===== src/rtl/phys_regfile.sv =====
// phys_regfile: physical register file with ready scoreboard, CDB write-through bypass and ready population count
module phys_regfile #(
  parameter int XLEN = 32,
  parameter int NUM_PREGS = 64,
  parameter int IDX_W = $clog2(NUM_PREGS)
) (
  input  logic             clk,
  input  logic             rst,
  input  logic [IDX_W-1:0] rs1_preg_idx,
  input  logic [IDX_W-1:0] rs2_preg_idx,
  output logic [XLEN-1:0]  rs1_preg_data,
  output logic [XLEN-1:0]  rs2_preg_data,
  output logic             rs1_ready,
  output logic             rs2_ready,
  input  logic             wr_en,
  input  logic [IDX_W-1:0] wr_idx,
  input  logic [XLEN-1:0]  wr_data,
  input  logic             alloc_en,
  input  logic [IDX_W-1:0] alloc_idx,
  output logic [IDX_W:0]   ready_count
);
  logic [XLEN-1:0]      data [NUM_PREGS];
  logic [NUM_PREGS-1:0] rdy;
  logic [NUM_PREGS-1:0] rdy_nxt;
  logic [IDX_W:0]       cnt_nxt;
  logic                 byp1;
  logic                 byp2;
  assign byp1 = wr_en && wr_idx == rs1_preg_idx;
  assign byp2 = wr_en && wr_idx == rs2_preg_idx;
  assign rs1_preg_data = rs1_preg_idx == '0 ? '0 : byp1 ? wr_data : data[rs1_preg_idx];
  assign rs2_preg_data = rs2_preg_idx == '0 ? '0 : byp2 ? wr_data : data[rs2_preg_idx];
  assign rs1_ready = rs1_preg_idx == '0 || byp1 || rdy[rs1_preg_idx];
  assign rs2_ready = rs2_preg_idx == '0 || byp2 || rdy[rs2_preg_idx];
  // next ready vector: writeback sets, allocation clears afterwards so the newer instruction wins
  always_comb begin
    rdy_nxt = rdy;
    if (wr_en && wr_idx != '0) rdy_nxt[wr_idx] = 1'b1;
    if (alloc_en && alloc_idx != '0) rdy_nxt[alloc_idx] = 1'b0;
    rdy_nxt[0] = 1'b1;
  end
  // population count of the post-edge ready vector
  always_comb begin
    cnt_nxt = '0;
    for (int i = 0; i < NUM_PREGS; i++) cnt_nxt = cnt_nxt + (IDX_W+1)'(rdy_nxt[i]);
  end
  // scoreboard and count state
  always_ff @(posedge clk or posedge rst) begin
    if (rst) begin
      rdy <= '1;
      ready_count <= (IDX_W+1)'(NUM_PREGS);
    end else begin
      rdy <= rdy_nxt;
      ready_count <= cnt_nxt;
    end
  end
  // data array; preg 0 is never written so it stays zero
  always_ff @(posedge clk or posedge rst) begin
    if (rst) begin
      for (int i = 0; i < NUM_PREGS; i++) data[i] <= '0;
    end else if (wr_en && wr_idx != '0) begin
      data[wr_idx] <= wr_data;
    end
  end
endmodule


===== config.mk =====
export PLATFORM = asap7
export DESIGN_NAME = phys_regfile
export DESIGN_NICKNAME = d
export VERILOG_FILES = /design/src/rtl/phys_regfile.sv
export SDC_FILE = /design/constraint.sdc
export NUM_CORES = 2
export LEC_CHECK = 0
export BUFFER_PORTS_ARGS = -buffer_cell BUFx3_ASAP7_75t_R
export CAP_MARGIN = 40
export CORE_ASPECT_RATIO = 0.9
export CORE_MARGIN = 1
export CORE_UTILIZATION = 55
export CORNER = WC
export DETAILED_ROUTE_END_ITERATION = 10
export PLACE_DENSITY = 0.82
export SLEW_MARGIN = 10
export SYNTH_ARGS = -nofsm -noshare
export SYNTH_HDL_FRONTEND = slang
export SYNTH_SLANG_ARGS = --single-unit

===== constraint.sdc =====
# times in ps, capacitances in fF
create_clock -name clk -period 16210 [get_ports clk]
set_clock_uncertainty 20 [all_clocks]
set_input_delay 0 -clock clk [delete_from_list [all_inputs] [get_ports clk]]
set_output_delay 0 -clock clk [all_outputs]
set_load 2 [all_outputs]

# Word-level counts from Yosys, hierarchy flattened
# Cells that the tools add are included.
# word_totals
ram_bits,0
latch_bits,0
rom_bits,0
register_bits,2118
mem_count,0
# op_classes
mux,23
add_sub_neg,63
bitwise_logic,6
shift,0
eq_ne,2
magnitude_cmp,10
div,0
mul,0
n_reduce_logical,15
# op_table
op,count
2048-bit bitwise mux,1
7-bit by 1-bit adder with 7-bit output,57
32-bit binary-select mux with 6-bit select,2
32-bit two-way mux,9
32-bit demux with 6-bit select,1
64-bit two-way mux,2
64-bit bitwise AND,1
64-bit NOT,1
64-bit OR,1
6-bit by 7-bit less-than comparator with 1-bit output (second input constant),4
7-bit >= comparator (second input constant),3
6-bit NOT with 7-bit output,3
1-bit binary-select mux with 6-bit select,2
1-bit demux with 6-bit select,2
6-bit equality test,2
6-bit by 1-bit >= comparator with 1-bit output (second input constant),2
6-bit logical NOT,2
6-bit nonzero test,2
6-bit by 1-bit adder with 7-bit output,1
1-bit logical AND,7
7-bit by 1-bit less-than comparator with 1-bit output (second input constant),1
5-bit by 1-bit adder with 6-bit output,1
4-bit by 1-bit adder with 5-bit output,1
3-bit by 1-bit adder with 4-bit output,1
4 further kinds,10

# Logic depth before layout (Yosys ltp)
# logic_depth
ltp_word,71
mapped_depth,33
ltp_nobuf,28

# Worst setup path after synthesis
# Ideal clock, no wire load.
# synth_path
kind,input to register
start,input wr_idx[3]
end,register ready_count[5]
slack_ps,14690.8
setup_time_ps,34.2
stages,32
n_path_buf,5
arrival_time_ps,1464.9
required_ps,16155.8
cell_sequence,BUFx2 -> INVx1 -> AND2x2 -> AND3x1 -> BUFx2 -> NAND2x1 -> BUFx2 -> BUFx2 -> AOI22x1 -> FAx1 -> INVx1 -> FAx1 -> INVx1 -> FAx1 -> INVx1 -> FAx1 -> INVx1 -> FAx1 -> INVx1 -> FAx1 -> INVx1 -> FAx1 -> INVx1 -> FAx1 -> AO221x1 -> BUFx6f -> MAJx2 -> MAJx2 -> AO21x1 -> OA211x2 -> OA21x2 -> XOR2x2
# synth_rtl
element,line,text
start: declaration,16,"input logic [IDX_W-1:0] wr_idx,"
6-bit by 7-bit less-than comparator with 1-bit output (not written as such) / 6-bit by 1-bit >= comparator with 1-bit output (equally long branches),37,if (wr_en && wr_idx != '0) rdy_nxt[wr_idx] = 1'b1;
1-bit logical AND (not written as such),37,
1-bit two-way mux (not written as such),37,
1-bit demux with 6-bit select,37,
64-bit OR (no source line),n/a,
64-bit two-way mux (*),37,
64-bit bitwise AND (no source line),n/a,
64-bit two-way mux (*),38,if (alloc_en && alloc_idx != '0) rdy_nxt[alloc_idx] = 1'b0;
net rdy_nxt[37],24,logic [NUM_PREGS-1:0] rdy_nxt;
7-bit by 1-bit adder with 7-bit output (*) (27 in series),44,for (int i = 0; i < NUM_PREGS; i++) cnt_nxt = cnt_nxt + (IDX_W+1)'(rdy_nxt[i]);
net cnt_nxt[5],25,logic [IDX_W:0] cnt_nxt;
end signal: assignment,50,ready_count <= (IDX_W+1)'(NUM_PREGS);
end signal: assignment,53,ready_count <= cnt_nxt;
end: declaration,20,output logic [IDX_W:0] ready_count
# The timed path passes the listed nets; every way through them passes the cells marked *.
# A chain may end at the register's enable or synchronous reset.

==> results.yml <==
global_routing:
  grt_start_max_net_pins: 116
  grt.overflow.total: 0
  grt_first_pass_wirelength_mm: 90.32
  globalRouteTotalUtil: 0.1930
  grt_pass1_vias: 136604
sta:
  period_share: 0.1076
  fin_ws_ps: 14466
  slew_viol_final: 0
  rsz0062_at_grt: "false"
  tns_ps: 0
  period_needed_ps: 1744
  hold_viol: 0
  relSlewSlack: 0.01609
  worstMarginPinSlew_ps: 314.9
  fmax_ghz: 0.5733
  setup_viol: 0
layout:
  multi_input_area_sq_mm: 0.001025
  area_delta_synth_final_pct: 6.133
  fill_cells: 18198
  seqCellArea_sq_um: 790.8
  layout-drive-gt1-share: 0.3200
  final_util: 0.5855
  antenna_cells: 0
  nets: 16832
synth:
  ys.flop_type: "DFFASRHQNx1"
  yosys.area.top_type_share: 0.3969
  ys.warnings.count: 1
  syn_area_per_cell_sq_um: 0.1291
  synth_cells: 15433
  async_reset_ff_frac: 1.000
  yosys_register_bits: 2086
  synth_area_leaders: "DFFASRHQNx1 (40%), NAND2x1 (15%), OA211x2 (12%)"
  netlist_area_sq_mm: 0.001992
  synth-seq-area-share: 0.3969
  yosysUniqueCellTypes: 35
  yosysTopAreaCell: "DFFASRHQNx1"
detailed_routing:
  dr.pass1.iters: 8
  antenna_left: 0
  drt_iter0_drc: 6157
  vias: 165816
  dr_wl_m3_mm: 29.72
  wirelength_mm: 64.83
  drc: 0
  m2_length_mm: 15.88
  m4_length_mm: 16.62
  vias_per_cell: 9.500
  wl_per_cell_um: 3.714
critical_path:
  slowest_delay_ps: 173
  path_common_cell: "FAx1"
  critPathLaunchType: "input pin"
  cp_max_fo: 34
  end_kind: "register"
  crit_buf_inv: 12
  crit_type: "input pin to register"
  cp.required_ps: 16307
  crit_path_top_delay_cell: "FAx1"
  arrival_ps: 1841
  crit_family: "adder cells"
die:
  dieArea_sq_mm: 0.003867
  start_util: 0.5516
  ios: 133
  fp.dieW_um: 65.44
  core_area_sq_mm: 0.003612
  die_y_um: 59.10
  rows: 211
clocking:
  clockRootBuffer: "BUFx16f"
  clk_path_buf_depth: 3
  cts_tree: "built"
  postCtsSetupRepairBufs: 0
  cts_sinks: 2086
  htree_levels: 3
  cts-hold-fix-buffers: 242
  cts_made_buffers: 115
  insertion_delay_ps: 161
  clk_pin_slew_ps: 25
power_and_ir_drop:
  p_total_w: 0.0004985
  power_density_mw_per_mm2: 235.7
  power.leakage_nw: 19950
  peakVddDrop_mv: 0.9922
job:
  maxCapViolCount: 0
placed_design:
  gp_congestion: 0.6484
  hpwlAfterDp_mm: 37.82
  pre_cts_slack_ps: 14479
  io_buffers: 132
worst_hold_path:
  hold_path.class: "input pin to register"
outcome:
  outcome: "completed"
## through the flow
stage,area [sq um],instances,hold slack [ps]
floorplan,2084,17518,33.96
global placement,2032,16995,27.24
detailed placement,2032,16995,27.61
CTS,2114,17453,2.727
global route,2115,17455,21.93
finish,2115,17455,28.90
## worst register-to-register path: stages (launching register included)
cell         delay, ps
DFFASRHQNx1        114
AOI22x1             46
FAx1               105
INVx1               34
FAx1                38
INVx1               39
FAx1                44
INVx1               30
FAx1               127
FAx1               142
FAx1                91
INVx1               32
FAx1               107
INVx1               33
FAx1               173
MAJx2               86
AO21x1              37
OA211x2             56
OA21x2              43
XOR2x2              51
## sequential cells by signal (all words and copies together) (netlist names)
register	count
rdy	63
ready_count	7
data	2016
## where the power goes
part	internal, W	switching (W)
clock network	0.0000636	0.0000462
logic	0.000116	0.000102
registers	0.000135	0.0000157
## Yosys cell counts, types with 10 or more instances
cell,n
NOR2x1,116
FAx1,51
AO21x1,914
AND2x2,52
AOI22x1,64
OA21x2,2164
OAI21x1,10
INVx1,1231
AO221x1,58
XOR2x2,15
OA211x2,2039
BUFx2,1676
AO33x2,61
DFFASRHQNx1,2086
OR2x2,26
AO32x1,13
XNOR2x2,15
AND3x1,320
NAND2x1,3392
AND4x1,13
OR3x1,1076
## layer usage
layer	up-vias	global-route usage	share of wire
M4	2038	0.1073	0.26
M3	21511	0.3731	0.46
M2	88936	0.4341	0.24
M6	8	0.002544	0.0052
M1	53092	-	-
M5	231	0.03893	0.035
M7	-	0.0004120	0.00039
## cells in the final DEF, fill, tap and decap left out, drive strengths merged
| master | netlist | layout |
|---|---|---|
| NAND2 | 3392 | 3392 |
| OA21 | 2164 | 2164 |
| DFFASRHQN | 2086 | 2086 |
| TIEHI | 1 | 2086 |
| OA211 | 2039 | 2039 |
| INV | 1232 | 1294 |
| OR3 | 1076 | 1076 |
| BUF | 1685 | 922 |
| AO21 | 914 | 914 |
| AND3 | 320 | 320 |
| NOR2 | 116 | 116 |
| AOI22 | 64 | 64 |
| AO33 | 61 | 61 |
| AO221 | 58 | 58 |
| AND2 | 52 | 52 |
| FA | 51 | 51 |
| OR2 | 26 | 26 |
| XNOR2 | 15 | 15 |
| XOR2 | 15 | 15 |
| AND4 | 13 | 13 |
| AO32 | 13 | 13 |
| OAI21 | 10 | 10 |
| OR4 | 8 | 8 |
| AOI21 | 6 | 6 |
| MAJ | 4 | 4 |
| AO31 | 4 | 4 |
| OR5 | 3 | 3 |
| CKINVDC | 0 | 3 |
| NAND3 | 2 | 2 |
| AO22 | 1 | 1 |
| AOI221 | 1 | 1 |
| AO211 | 1 | 1 |
## logic make-up (layout without fill, tap and decap cells)
kind of cell,count (synthesis),count (layout),share of synthesized area
adders and majority gates,55,55,0.005488
buffers and inverters,2917,2219,0.08882
DFF,2086,2086,0.3969
xor gates and xnor gates,30,30,0.002415
and+or+nand+nor,5008,5008,0.2202
other,1,2086,0.00002195
AOI/OAI and AO/OA,5336,5336,0.2862
## cell type report
type                       instances  share of cell area
multi-input combinational      10429              0.4845
sequential                      2086              0.3740
tie                             2086             0.04315
timing repair buffer             771             0.03374
clock buffer                     151             0.02666
inverter                        1232             0.02576
tap                              635            0.008757
clock inverter                    65            0.003427
## path summary, 6_finish.rpt
check	from	endpoint	slack, ps	depth (start not counted)
setup reg to reg	rdy[15]$_DFF_PP1_	ready_count[5]$_DFF_PP0_	14724	19
min in group asynchronous	rst	data[288]$_DFFE_PP0P_	30	9
hold reg to reg	rdy[62]$_DFF_PP1_	rdy[62]$_DFF_PP1_	75	1
hold / removal	wr_data[9]	data[1257]$_DFFE_PP0P_	29	6
setup / recovery	wr_idx[5]	ready_count[5]$_DFF_PP0_	14466	28
max in group asynchronous	rst	data[1941]$_DFFE_PP0P_	15278	14
No activity file was read; power rests on OpenSTA's default activity.
